### src/rtl/debounce_pkg.sv
// Shared types for the debounced button bank.
// Long-press support is enabled with DEBOUNCE_BANK_LONG_PRESS_EN.
package debounce_pkg;

  typedef enum logic [1:0] {
    S_LO = 2'd0,
    B_HI = 2'd1,
    S_HI = 2'd2,
    B_LO = 2'd3
  } chan_state_e;

  typedef enum logic [1:0] {
    NONE    = 2'd0,
    PRESS   = 2'd1,
    RELEASE = 2'd2,
    LONG    = 2'd3
  } evt_kind_e;

  function automatic int ch_w(input int n);
    return (n > 1) ? $clog2(n) : 1;
  endfunction

endpackage

### src/rtl/debounce_chan.sv
// One button channel: synchroniser, debounce FSM, window counter.
// DEBOUNCE_BANK_LONG_PRESS_EN adds the long-press counter.
module debounce_chan
  import debounce_pkg::*;
#(
  parameter int CNT_W  = 21,
  parameter int LONG_W = 8
) (
  input  logic clk,
  input  logic rst,
  input  logic i_btn,
  output logic o_level,
  output logic o_press,
  output logic o_rel
`ifdef DEBOUNCE_BANK_LONG_PRESS_EN
  ,
  output logic o_long
`endif
);

  localparam logic [CNT_W-1:0] WIN_MAX =
    CNT_W'((1 << (CNT_W - 1)) - 1);

  logic [1:0]       r_sync;
  chan_state_e      r_st;
  chan_state_e      w_st_nx;
  logic [CNT_W-1:0] r_cnt;
  logic [CNT_W-1:0] w_cnt_nx;
  logic             w_in;
  logic             w_done;

  assign w_in   = r_sync[1];
  assign w_done = (r_cnt == WIN_MAX);

  always_comb begin
    w_st_nx  = r_st;
    w_cnt_nx = r_cnt;
    unique case (r_st)
      S_LO: begin
        if (w_in) begin
          w_st_nx  = B_HI;
          w_cnt_nx = '0;
        end
      end
      B_HI: begin
        if (!w_in) begin
          w_st_nx = S_LO;
        end else if (w_done) begin
          w_st_nx  = S_HI;
          w_cnt_nx = '0;
        end else begin
          w_cnt_nx = r_cnt + 1'b1;
        end
      end
      // keeps counting whole windows for the long-press prescaler
      S_HI: begin
        if (!w_in) begin
          w_st_nx  = B_LO;
          w_cnt_nx = '0;
        end else if (w_done) begin
          w_cnt_nx = '0;
        end else begin
          w_cnt_nx = r_cnt + 1'b1;
        end
      end
      B_LO: begin
        if (w_in) begin
          w_st_nx  = S_HI;
          w_cnt_nx = '0;
        end else if (w_done) begin
          w_st_nx  = S_LO;
          w_cnt_nx = '0;
        end else begin
          w_cnt_nx = r_cnt + 1'b1;
        end
      end
      default: begin
        w_st_nx  = S_LO;
        w_cnt_nx = '0;
      end
    endcase
  end

  always_ff @(posedge clk or negedge rst) begin
    if (!rst) begin
      r_sync <= '0;
      r_st   <= S_LO;
      r_cnt  <= '0;
    end else begin
      r_sync <= {r_sync[0], i_btn};
      r_st   <= w_st_nx;
      r_cnt  <= w_cnt_nx;
    end
  end

  assign o_level = (r_st == S_HI) || (r_st == B_LO);
  assign o_press = (r_st == B_HI) && w_in && w_done;
  assign o_rel   = (r_st == B_LO) && !w_in && w_done;

`ifdef DEBOUNCE_BANK_LONG_PRESS_EN
  localparam logic [LONG_W-1:0] L_PRE =
    {LONG_W{1'b1}} - 1'b1;

  logic [LONG_W-1:0] r_long;
  logic              w_in_hi;

  assign w_in_hi = (r_st == S_HI) && w_in;

  always_ff @(posedge clk or negedge rst) begin
    if (!rst) begin
      r_long <= '0;
    end else if (!w_in_hi) begin
      r_long <= '0;
    end else if (w_done && !(&r_long)) begin
      r_long <= r_long + 1'b1;
    end
  end

  assign o_long = w_in_hi && w_done && (r_long == L_PRE);
`endif

endmodule

### src/rtl/debounce_bank.sv
// Bank of debounced buttons with a single valid/ready event queue.
// DEBOUNCE_BANK_LONG_PRESS_EN enables LONG events.
module debounce_bank
  import debounce_pkg::*;
#(
  parameter int N_CH   = 8,
  parameter int CNT_W  = 21,
  parameter int LONG_W = 8
) (
  input  logic                    clk,
  input  logic                    rst,
  input  logic [N_CH-1:0]         btn,
  output logic [N_CH-1:0]         level,
  output logic                    evt_valid,
  input  logic                    evt_ready,
  output logic [ch_w(N_CH)-1:0]   evt_ch,
  output logic [1:0]              evt_kind,
  output logic                    evt_ovf
);

  localparam int CW = ch_w(N_CH);

  logic [N_CH-1:0] w_req_p;
  logic [N_CH-1:0] w_req_r;
  logic [N_CH-1:0] w_req_l;
  logic [N_CH-1:0] r_pend_p;
  logic [N_CH-1:0] r_pend_r;
  logic [N_CH-1:0] w_acc_p;
  logic [N_CH-1:0] w_acc_r;
  logic [N_CH-1:0] w_acc_l;
  logic [N_CH-1:0] w_keep_p;
  logic [N_CH-1:0] w_keep_r;
  logic [N_CH-1:0] w_keep_l;
  logic            w_acc;
  logic            r_valid;
  logic [CW-1:0]   r_ch;
  evt_kind_e       r_kind;
  logic            r_ovf;
  logic            w_sel_v;
  logic [CW-1:0]   w_sel_ch;
  evt_kind_e       w_sel_k;

  for (genvar gi = 0; gi < N_CH; gi++) begin : g_ch
    debounce_chan #(
      .CNT_W  (CNT_W),
      .LONG_W (LONG_W)
    ) u_chan (
      .clk     (clk),
      .rst     (rst),
      .i_btn   (btn[gi]),
      .o_level (level[gi]),
      .o_press (w_req_p[gi]),
      .o_rel   (w_req_r[gi])
`ifdef DEBOUNCE_BANK_LONG_PRESS_EN
      ,
      .o_long  (w_req_l[gi])
`endif
    );
  end

  assign w_acc = r_valid && evt_ready;

  assign w_acc_p = (w_acc && r_kind == PRESS) ?
                   (N_CH'(1) << r_ch) : '0;
  assign w_acc_r = (w_acc && r_kind == RELEASE) ?
                   (N_CH'(1) << r_ch) : '0;
  assign w_acc_l = (w_acc && r_kind == LONG) ?
                   (N_CH'(1) << r_ch) : '0;

  assign w_keep_p = r_pend_p & ~w_acc_p;
  assign w_keep_r = r_pend_r & ~w_acc_r;

`ifdef DEBOUNCE_BANK_LONG_PRESS_EN
  logic [N_CH-1:0] r_pend_l;

  assign w_keep_l = r_pend_l & ~w_acc_l;

  always_ff @(posedge clk or negedge rst) begin
    if (!rst) begin
      r_pend_l <= '0;
    end else begin
      r_pend_l <= w_keep_l | w_req_l;
    end
  end
`else
  assign w_req_l  = '0;
  assign w_keep_l = '0 & w_acc_l & w_req_l;
`endif

  // candidates exclude the bit being accepted so a new event
  // can be loaded in the same cycle as the handshake
  always_comb begin
    w_sel_v  = 1'b0;
    w_sel_ch = '0;
    w_sel_k  = NONE;
    for (int i = N_CH - 1; i >= 0; i--) begin
      if (w_keep_p[i] || w_keep_l[i] || w_keep_r[i]) begin
        w_sel_v  = 1'b1;
        w_sel_ch = CW'(i);
        w_sel_k  = w_keep_p[i] ? PRESS :
                   (w_keep_l[i] ? LONG : RELEASE);
      end
    end
  end

  always_ff @(posedge clk or negedge rst) begin
    if (!rst) begin
      r_pend_p <= '0;
      r_pend_r <= '0;
      r_valid  <= 1'b0;
      r_ch     <= '0;
      r_kind   <= NONE;
      r_ovf    <= 1'b0;
    end else begin
      r_pend_p <= w_keep_p | w_req_p;
      r_pend_r <= w_keep_r | w_req_r;
      r_ovf    <= |((w_req_p & w_keep_p) |
                    (w_req_r & w_keep_r) |
                    (w_req_l & w_keep_l));
      if (!r_valid || evt_ready) begin
        r_valid <= w_sel_v;
        r_ch    <= w_sel_ch;
        r_kind  <= w_sel_k;
      end
    end
  end

  assign evt_valid = r_valid;
  assign evt_ch    = r_ch;
  assign evt_kind  = r_kind;
  assign evt_ovf   = r_ovf;

endmodule

### config.mk
export PLATFORM = ihp-sg13g2
export DESIGN_NAME = debounce_bank
export DESIGN_NICKNAME = d
export VERILOG_FILES = /design/src/rtl/debounce_pkg.sv /design/src/rtl/debounce_chan.sv /design/src/rtl/debounce_bank.sv
export SDC_FILE = /design/constraint.sdc
export NUM_CORES = 1
export LEC_CHECK = 0
export ABC_AREA = 1
export BUFFER_PORTS_ARGS = -buffer_cell sg13g2_buf_1
export CAP_MARGIN = 20
export CORE_MARGIN = 24
export CORE_UTILIZATION = 60
export CTS_BUF_LIST = sg13g2_buf_16
export CTS_CLUSTER_DIAMETER = 200
export DETAILED_ROUTE_END_ITERATION = 8
export PLACE_DENSITY = 0.78
export SLEW_MARGIN = 40
export SYNTH_ARGS = -nofsm -noshare
export SYNTH_HDL_FRONTEND = slang
export SYNTH_SLANG_ARGS = --single-unit
### constraint.sdc
create_clock -name clk -period 2.31 [get_ports clk]
set_clock_uncertainty 0.1 [all_clocks]
set_input_delay 0.462 -clock clk [delete_from_list [all_inputs] [get_ports clk]]
set_output_delay 0.462 -clock clk [all_outputs]
set_load 0.02 [all_outputs]
==> results of run 1 <==
cell families (layout without fill, tap and decap cells):
kind of cell,after synthesis,count (layout),synth area share (%)
xor gates and xnor gates,9,9,0.651
DFF,223,223,54.4
and+or+nand+nor,531,531,23.4
AOI/OAI and AO/OA,267,267,12.2
buffers and inverters,321,453,9.29
stage by stage:
step | area (sq um) | std cells | hold WS [ps] | setup slack, ps | power, W
floorplan | 20100 | 1351 | 83.6 | 371 | 0.00599
global placement | 20700 | 1437 | 85.0 | 180 | 0.00619
detailed placement | 20700 | 1437 | 85.7 | 102 | 0.00621
CTS | 22200 | 1471 | 93.4 | 68.7 | 0.00935
global route | 22300 | 1483 | 94.8 | -79.9 | 0.00957
finish | 22300 | 1483 | 93.4 | 94.5 | 0.00931
worst max-delay path: stages, from the launching register on:
cell and delay, ps:
dfrbpq_1 200, nand2_2 80, nor3_2 120, nand4_1 210
nor3_2 120, nand4_1 230, nor3_2 140, nand4_1 130
buf_2 120, nor3_2 130, nand3_1 160, buf_1 110
nor3_2 80, nor2_2 50, nand2_2 40, nor2_2 40
nand2_2 30
synth_stat cells:
| master | number |
|---|---|
| nand2_2 | 5 |
| buf_1 | 28 |
| nand3_1 | 109 |
| xnor2_1 | 9 |
| nand2b_1 | 16 |
| nor3_1 | 37 |
| nand3b_1 | 7 |
| a22oi_1 | 2 |
| nor2_1 | 122 |
| o21ai_1 | 175 |
| a21o_1 | 7 |
| nor3_2 | 28 |
| nor4_1 | 2 |
| nor2b_2 | 7 |
| dfrbpq_1 | 223 |
| inv_1 | 284 |
| and3_1 | 2 |
| nand2_1 | 139 |
| nor2b_1 | 9 |
| nand4_1 | 37 |
| buf_4 | 7 |
| inv_2 | 2 |
| nor2_2 | 11 |
| a21oi_1 | 83 |
layout by cell type (no fill, tap or decap):
cell        n
a22oi_1     2
inv_1     285
nand2_1   139
dfrbpq_1  223
buf_16     33
nand2_2     5
a21oi_1    83
xnor2_1     9
and3_1      2
nor3_2     29
buf_8       1
nand3b_1    7
nor2b_2     7
buf_4       1
nand2b_1   16
buf_2       7
nor2_2     11
nor2_1    122
nor2b_1     9
nand3_1   109
buf_1     124
o21ai_1   175
inv_2       2
nor3_1     36
nand4_1    37
nor4_1      2
a21o_1      7
power by group through the flow:
stage	Sequential (W)	Clock (W)	Combinational, W
global route	0.00562	0.00329	0.000649
floorplan	0.00563	0	0.000358
finish	0.00561	0.00313	0.000571
global placement	0.00563	0	0.000554
detailed placement	0.00564	0	0.000565
CTS	0.00561	0.00317	0.000573
sequential cells by signal (all words and copies together) (netlist names):
register and count:
evt_ovf 1, g_ch.u_chan.r_sync 16, evt_valid 1, r_pend_p 8
r_pend_r 8, evt_ch 3, g_ch.u_chan.r_cnt 168, evt_kind 2
g_ch.u_chan.r_st 16
worst max path at each step:
| stage | startpoint | endpoint | slack (ps) | depth (start not counted) |
|---|---|---|---|---|
| detailed placement | g_ch[4].u_chan.r_cnt[1] | evt_ovf | 100 | 14 |
| CTS | g_ch[4].u_chan.r_cnt[1] | evt_ovf | 70 | 14 |
| floorplan | evt_ready | evt_kind[1] | 370 | 13 |
| finish | g_ch[4].u_chan.r_cnt[1] | evt_ovf | 90 | 16 |
| global placement | g_ch[4].u_chan.r_cnt[1] | evt_ovf | 180 | 14 |
| global route | g_ch[4].u_chan.r_cnt[1] | evt_ovf | -80 | 16 |
layout make-up:
cell class / count / area [sq um]
fill: 1510 / 10200
clock buffer: 33 / 1500
timing repair buffer: 133 / 1000
sequential: 223 / 10900
inverter: 286 / 1560
clock inverter: 1 / 5.44
multi-input combinational: 807 / 7290
routing by layer:
| metal | vias up | share of wire, % |
|---|---|---|
| Metal1 | 4801 | - |
| Metal2 | 4034 | 54 |
| Metal3 | 171 | 44 |
| Metal4 | 4 | 2.6 |
| Metal5 | - | 0.037 |
what timing repair did:
item / CTS / global route
hold endpoints to repair: 0 / 0
setup buffers: 0 / 12
resized for setup: 0 / 1
endpoints found under the setup margin: 0 / 6
==> metrics, run 1 <==
status complete, no violations; Ports 26; die height approximately 230 microns; Mean Syn Cell Area between 10 and 15 sq um; Max FO, Critical Path 4; Max Clk Rate roughly 450 MHz; Slew @ Worst Pin around 350 ps; row cnt 47; number of global-route vias before repair between 8000 and 9000; Starting DRT DRC Count about 400; leading post-synthesis cells by cell area dfrbpq_1 (54%), o21ai_1 (7.9%), inv_1 (7.7%); first-pass GRT wire length about 50000 microns; Post-Syn Instances ~1400; Hold Path Cell Cnt 0; Metal2 usage between 10% and 20%; DRT Pass-1 Iters 5; Hold Path End g_ch[3].u_chan.r_sync[1]; Port Buffers 25; Area growth syn-to-layout 11.0%; Final Cycle Share roughly 96%; gpl congestion about 0.49; crit path time final between 2000 and 2500 ps; Reg-to-Reg End evt_ovf; Initial Util 61.8%; drc violations 0; Metal4 GRT Util 0.0485%; Metal3 Routed Length about 13000 microns; Max-slew headroom 86.2%; die width 231 microns; R2R setup slack around 94 ps; clk slew on worst S/H paths roughly 20 ps; ratio of cells with drive above 1 in the final layout 6.47%; Net Switching between 0.0015 and 0.002 W; total of max-cap violations 0; clock sinks 223; Synth warnings 1; Internal Power just under 0.008 W; maximum clock path buffer count 3; Final Core Density between 60% and 70%; P_leak 768 nW; power share of the clock group roughly a third; FF-to-FF path depth 16; tap cells 0; Synth cell types 24; Crit path required time ~2300 ps; CTS tree built; setup_tns 0 ps; fin. max-slew vios 0; Seq/Total Area, Yosys between 50% and 60%; WL Metal2 ~16000 microns; nets@finish between 1000 and 1500; Post-DRT Antenna Nets 0; largest net degree at the start of global routing 9; wire length on Metal4 approximately 790 microns; combinational group share of total power a little over 6%; Vias approximately 9000; startpoint types flop; drt total wl around 30000 microns; Hold Violations, Final 0; hold buffer count at cts 0; CORE AREA around 0.032 sq mm; initial antenna violation count 0; Clk Latency, worst-skew pair 250 ps; Root Buffer buf_16; Total GRT Usage under 10%; PD cells 418 mW/mm^2; GRT overflow 0; vias per std cell a little over 6; Metal3 Resource Use GR about an eighth; CP arrival 2250 ps; #FFs+latches synth ~220; max-fanout violation count 0; DR WL/cell around 20 microns; cell taking the most area after synthesis dfrbpq_1; H-tree Lvls 2; Die ar. between 0.05 and 0.06 sq mm; Sequential Power Share between 60% and 70%; Synth Cell Area about 0.02 sq mm; post-synth net total between 1000 and 1500; Crit Reg-Reg Startpoint g_ch[4].u_chan.r_cnt[1]; Min-Delay Path Class flop to flop; Hold Path Origin g_ch[3].u_chan.r_sync[0]; Setup Viol. Count Final 0; CTS Buf Count 33; crit path kind flop to flop; diodes inserted 0; sw frac between 10% and 20%; post-synth top area share 54.4%; Max IR drop VDD between 0.005 and 0.006 V; RSZ-0062 raised after global routing true; CP Capture Type flop; GR peak layer Metal2; dpl hpwl between 20000 and 25000 microns
Note: power is estimated with default switching activity, not from simulation.
==> run 2, diff against run 1 <==
--- a/config.mk
+++ b/config.mk
@@ -17,4 +17,5 @@
 export SLEW_MARGIN = 40
 export SYNTH_ARGS = -nofsm -noshare
 export SYNTH_HDL_FRONTEND = slang
+export SYNTH_HIERARCHICAL = 1
 export SYNTH_SLANG_ARGS = --single-unit
==> metrics, run 2 <==
Crit path largest cell delay 220 ps (about the same); nets@finish 1494 (-0.067%); Max FO, Critical Path 4 (unchanged); Internal Power 0.00781 W (+0.72%); Ports 26 (unchanged); CP Capture Type flop; total of max-cap violations 0 (unchanged); Initial Util 61.8% (about the same); gpl congestion 0.479 (-2.5%); most common cell in the netlist inv_1; Most used DFF post-synth dfrbpq_1; dpl cell area 0.0207 sq mm (+0.19%); Die ar. 0.0533 sq mm (about the same); vias per std cell 6.13 (+0.89%); drt total wl 31000 microns (+3.3%); Sequential Power Share 59.5% (-0.7 points); crit path kind flop to flop; Final Core Density 69.5% (+0.88 points); final worst slack -21.6 ps (-116 ps); combinational group share of total power 7.5% (+1.4 points); Crit path required time 2330 ps (about the same); Post-Syn Instances 1328 (-1.7%); Synth cell types 26 (+8.3%); GRT overflow 0 (unchanged); CP arrival 2350 ps (+100 ps); maximum clock path buffer count 3 (unchanged); Root Buffer buf_16; Setup Viol. Count Final 1 (+1); failing checks setup timing; H-tree Lvls 2 (unchanged); Hold Slack 90.7 ps (-2.76 ps); Max IR drop VDD 0.00594 V (+0.22%); Area growth syn-to-layout 12.4%; Min-Delay Path Class flop to flop; slowest library cell on the worst path dfrbpq_1; fin. max-slew vios 0 (unchanged); clk slew on worst S/H paths 20 ps (about the same); Clk Latency, worst-skew pair 250 ps (about the same); tap cells 0 (unchanged); RSZ-0062 raised after global routing true; Mean Syn Cell Area 15.1 sq um (+1.7%); first-pass GRT wire length 50500 microns (+0.65%); clock sinks 223 (unchanged); Worst Path Buf+Inv 3 (+1); DR WL/cell 20.9 microns (+3.4%); cell taking the most area after synthesis dfrbpq_1; dpl hpwl 22900 microns (+2.7%); CP Cell Sequence nand2_2, nor3_2, nand4_1, buf_2, nor3_2, nand4_1, nor3_2, nand4_1, buf_2, nor3_2, nand3_1, nor4_2, inv_1, o21ai_1, a221oi_1, nand4_1; row cnt 47 (unchanged); leading post-synthesis cells by cell area dfrbpq_1 (54%), inv_1 (7.1%), o21ai_1 (6.9%); DRT Pass-1 Iters 5 (unchanged); status finished with violations; Vias 9084 (+0.82%); Post-synth top cells inv_1 (263), dfrbpq_1 (223), o21ai_1 (152); Final Cycle Share 101% (+5.0 points); most common cell after layout, fill and taps aside inv_1; Net Switching 0.00168 W (+7.5%); Synth Cell Area 0.0201 sq mm (about the same); initial antenna violation count 0 (unchanged); CTS Buf Count 33 (unchanged); CTS tree built; P_leak 759 nW (-1.2%); CORE AREA 0.0325 sq mm (unchanged); Regs by FF count g_ch.u_chan/r_cnt: 168 flops, g_ch.u_chan/r_st: 16 flops, g_ch.u_chan/r_sync: 16 flops; Hold Violations, Final 0 (unchanged); Seq/Total Area, Yosys 54.4% (about the same); Tot Pwr 0.00949 W (+1.9%); Largest Register g_ch.u_chan/r_cnt; largest net degree at the start of global routing 9 (unchanged); final design area excluding fillers 0.0226 sq mm (+1.3%); drc violations 0 (unchanged); # fillers 1470 (-2.6%); PD cells 420 mW/mm^2 (+0.57%); max-fanout violation count 0 (unchanged); most frequent cells in the layout inv_1 (264), dfrbpq_1 (221), o21ai_1 (152); die width 231 microns (about the same); max reg flops 168 (unchanged); Port Buffers 25 (unchanged); #FFs+latches synth 223 (unchanged); sw frac 17.7% (+0.93 points); largest delay contributor family on the critical path simple AND/OR/NAND/NOR gates; startpoint types flop; power share of the clock group 33.1% (-0.5 points); Max Clk Rate 429 MHz (-5.0%); post-synth net total 1339 (-1.7%); post-synth top area share 54.4% (about the same); Starting DRT DRC Count 432 (+11%); number of global-route vias before repair 8774 (-2.1%); Max-slew headroom 86.6% (+0.41 points); Total GRT Usage 7.37% (+0.014 points); Synth warnings 11 (+10); die height 231 microns (about the same); crit path time final 2330 ps (+116 ps); ratio of cells with drive above 1 in the final layout 8.91% (+2.4 points); Slew @ Worst Pin 335 ps (-10.3 ps); Post-DRT Antenna Nets 0 (unchanged); diodes inserted 0 (unchanged)
-- run 2: changes by cell type after synthesis, moves of 10 or more --
| cell | previous run | this run |
|---|---|---|
| o21ai_1 | 175 | 152 |
| nor3_2 | 28 | 50 |
| inv_1 | 284 | 263 |
| nor3_1 | 37 | 21 |
| nand4_1 | 37 | 52 |
| buf_1 | 28 | 16 |
| nand2_1 | 139 | 151 |
| inv_2 | 2 | 12 |
| nor2_1 | 122 | 112 |
-- run 2: logic make-up after synthesis --
group,count (synthesis),share of synthesized area (%)
xor gates and xnor gates,8,0.579
and+or+nand+nor,566,25.9
DFF,223,54.4
buffers and inverters,292,8.20
AOI/OAI and AO/OA,239,10.9
-- run 2: routing by layer --
metal | vias to the layer above | wire length [microns] | global-route usage [%] | part of all wire (%)
Metal5 | - | 4 | 0 | 0.013
Metal4 | 4 | 945 | 0.0566 | 3.0
Metal3 | 190 | 13200 | 11.7 | 42
Metal2 | 4056 | 16900 | 18.5 | 54
Metal1 | 4834 | - | - | -
-- run 2: timing repair --
action,in CTS,in global routing
gates resized for setup,0,10
hold buffers,0,0
setup buffers,0,34
hold endpoints to repair,0,0
setup endpoints to repair,0,8
-- run 2: final timing paths --
| kind | startpoint | slack, ps | cells past startpoint | endpoint |
|---|---|---|---|---|
| max | g_ch[0].u_chan/r_cnt[0] | -20 | 16 | evt_ovf |
| min | g_ch[3].u_chan/r_sync[0] | 90 | 0 | g_ch[3].u_chan/r_sync[1] |
| max reg2reg | g_ch[0].u_chan/r_cnt[0] | -20 | 16 | evt_ovf |
| min reg2reg | g_ch[3].u_chan/r_sync[0] | 90 | 0 | g_ch[3].u_chan/r_sync[1] |
| max in group asynchronous | rst | 1040 | 4 | g_ch[2].u_chan/r_cnt[1] |
| min in group asynchronous | rst | 510 | 2 | g_ch[1].u_chan/r_cnt[7] |
-- run 2: cell type report --
| class | count | area [sq um] | share of cell area [%] |
|---|---|---|---|
| flip-flops and latches | 223 | 10900 | 48.4 |
| multi-input cells | 813 | 7590 | 33.6 |
| inverters | 276 | 1530 | 6.78 |
| clock buffers | 33 | 1500 | 6.63 |
| repair buffers | 136 | 1020 | 4.52 |
| clock inverters | 1 | 5.44 | 0.0241 |
-- run 2: per-stage QoR --
step | instances | TNS (ps) | setup WS, ps
after global placement | 1414 | 0 | 138
after floorplan | 1328 | 0 | 317
after detailed placement | 1414 | 0 | 24.9
after CTS | 1448 | 0 | 16.0
after global routing | 1482 | -300 | -227
final | 1482 | -21.6 | -21.6
-- run 2: power groups by stage --
stage	Sequential (W)	Combinational (W)	Clock (W)
3_5_place_dp	0.00568	0.000687	0
3_3_place_gp	0.00567	0.000669	0
4_1_cts	0.00564	0.000699	0.00317
2_1_floorplan	0.00568	0.000438	0
6_report	0.00564	0.000709	0.00314
5_1_grt	0.00566	0.000796	0.00329
==> run 3, diff against run 2 <==
--- a/config.mk
+++ b/config.mk
@@ -9,11 +9,11 @@
 export BUFFER_PORTS_ARGS = -buffer_cell sg13g2_buf_1
 export CAP_MARGIN = 20
 export CORE_MARGIN = 24
-export CORE_UTILIZATION = 60
+export CORE_UTILIZATION = 59
 export CTS_BUF_LIST = sg13g2_buf_16
 export CTS_CLUSTER_DIAMETER = 200
 export DETAILED_ROUTE_END_ITERATION = 8
-export PLACE_DENSITY = 0.78
+export PLACE_DENSITY = 0.77
 export SLEW_MARGIN = 40
 export SYNTH_ARGS = -nofsm -noshare
 export SYNTH_HDL_FRONTEND = slang
==> metrics, run 3 (synthesized netlist as in run 2, its figures left out) <==
Regs by FF count g_ch.u_chan/r_cnt: 168 flops, g_ch.u_chan/r_st: 16 flops, g_ch.u_chan/r_sync: 16 flops; maximum clock path buffer count 3 (unchanged); Max FO, Critical Path 4 (unchanged); Largest Register g_ch.u_chan/r_cnt; Slew @ Worst Pin 359 ps (+24.1 ps); CORE AREA 0.0334 sq mm (+2.9%); ratio of cells with drive above 1 in the final layout 8.54% (-0.37 points); DRT Pass-1 Iters 5 (unchanged); Initial Util 60.0% (-1.8 points); row cnt 48 (+2.1%); Starting DRT DRC Count 516 (+19%); Max Clk Rate 448 MHz (+4.4%); clock sinks 223 (unchanged); crit path kind flop to flop; first-pass GRT wire length 51200 microns (+1.3%); tap cells 0 (unchanged); Port Buffers 25 (unchanged); Min-Delay Path Class flop to flop; Placed Cells 1420 (+0.42%); Crit path required time 2340 ps (about the same); clk slew on worst S/H paths 30 ps (about the same); P_leak 818 nW (+7.8%); CP Capture Type flop; Final Cycle Share 96.7% (-4.2 points); crit path time final 2230 ps (-97.3 ps); Max IR drop VDD 0.00845 V (+42%); diodes inserted 0 (unchanged); nets@finish 1488 (-0.40%); final cell count without fillers 1476 (-0.40%); Post-DRT Antenna Nets 0 (unchanged); CP arrival 2260 ps (-90 ps); dpl hpwl 23200 microns (+1.5%); drc violations 0 (unchanged); die width 232 microns (+0.67%); initial antenna violation count 0 (unchanged); most common cell after layout, fill and taps aside inv_1; H-tree Lvls 2 (unchanged); drt total wl 31300 microns (+0.92%); RSZ-0062 raised after global routing true; Hold Violations, Final 0 (unchanged); Max-slew headroom 85.7% (-0.96 points); DR WL/cell 21.2 microns (+1.3%); vias per std cell 6.17 (+0.59%); most frequent cells in the layout inv_1 (264), dfrbpq_1 (222), o21ai_1 (152); CTS tree built; max-fanout violation count 0 (unchanged); Tot Pwr 0.00950 W (+0.14%); Setup Viol. Count Final 0 (-1); startpoint types flop; Area growth syn-to-layout 12.0%; number of global-route vias before repair 8835 (+0.70%); max reg flops 168 (unchanged); fin. max-slew vios 0 (unchanged); gpl congestion 0.484 (+0.96%); Root Buffer buf_16; Die ar. 0.0540 sq mm (+1.3%); Total GRT Usage 7.46% (+0.094 points); total of max-cap violations 0 (unchanged); Vias 9101 (+0.19%); CTS Buf Count 33 (unchanged); final worst slack 75.7 ps (+97.3 ps); Ports 26 (unchanged); Hold Slack 90.7 ps (+0.0289 ps); largest net degree at the start of global routing 9 (unchanged); Clk Latency, worst-skew pair 250 ps (about the same); GRT overflow 0 (unchanged); status complete, no violations; die height 232 microns (+0.67%); PD cells 423 mW/mm^2 (+0.56%); dpl ws 18.9 ps (-5.99 ps); hold buffer count at cts 0 (unchanged)
==> run 3: changes by cell type in the layout (fill, tap and decap cells not counted) <==
cell / delta
dfrbpq_2: -1
dfrbpq_1: +1
buf_8: -1
nor4_1: +3
nor2_1: -1
buf_1: -3
nor2_2: +1
nor4_2: -3
buf_2: -2
==> run 3: where the power goes <==
part	internal, W	switching (W)
logic	0.000213	0.000489
registers	0.00551	0.000137
clock network	0.00208	0.00107
==> run 3: layer usage <==
layer / track usage, % / wire (microns)
Metal2: 19.6 / 17700
Metal3: 11.1 / 12900
Metal4: 0.0481 / 719
Metal5: 0 / 9
==> run 3: final timing paths <==
kind                       cells after the start                     start  slack [ps]                  endpoint
hold / removal                                 0  g_ch[4].u_chan/r_sync[0]          90  g_ch[4].u_chan/r_sync[1]
setup reg to reg                              13   g_ch[3].u_chan/r_cnt[1]          80                   evt_ovf
min in group asynchronous                      2                       rst         640  g_ch[1].u_chan/r_sync[1]
setup / recovery                              13   g_ch[3].u_chan/r_cnt[1]          80                   evt_ovf
hold reg to reg                                0  g_ch[4].u_chan/r_sync[0]          90  g_ch[4].u_chan/r_sync[1]
max in group asynchronous                      4                       rst        1030   g_ch[0].u_chan/r_cnt[5]
==> run 3: layout make-up <==
| cell class | count | area [sq um] |
|---|---|---|
| multi-input cells | 813 | 7560 |
| clock buffers | 33 | 1500 |
| fillers | 1572 | 11000 |
| flip-flops and latches | 223 | 10900 |
| inverters | 276 | 1530 |
| repair buffers | 130 | 956 |
| clock inverters | 1 | 5.44 |
==> run 3: per-stage QoR <==
step,area [sq um],util (%),setup TNS [ps]
after floorplan,20100,-,0
after detailed placement,20700,62.0,0
final,22500,67.2,0
after global routing,22500,67.2,-170
after global placement,20700,62.0,0
after CTS,22200,66.5,0
==> run 3: worst max-delay path, cell delays in order (launching register included) <==
cell and delay [ps]:
dfrbpq_1 210, nand2_2 70, nor3_2 110, nand4_1 210, nor3_2 140, nand4_1 180, nor3_2 150, nand4_1 140
buf_2 110, nor3_2 110, nand3_1 200, nor4_2 180, a22oi_1 130, nand4_1 60
==> run 3: timing repair <==
| item | in CTS | in global routing |
|---|---|---|
| endpoints found under the hold margin | 0 | 0 |
| setup buffers | 0 | 22 |
| resized for setup | 0 | 7 |
| setup endpoints to repair | 0 | 7 |
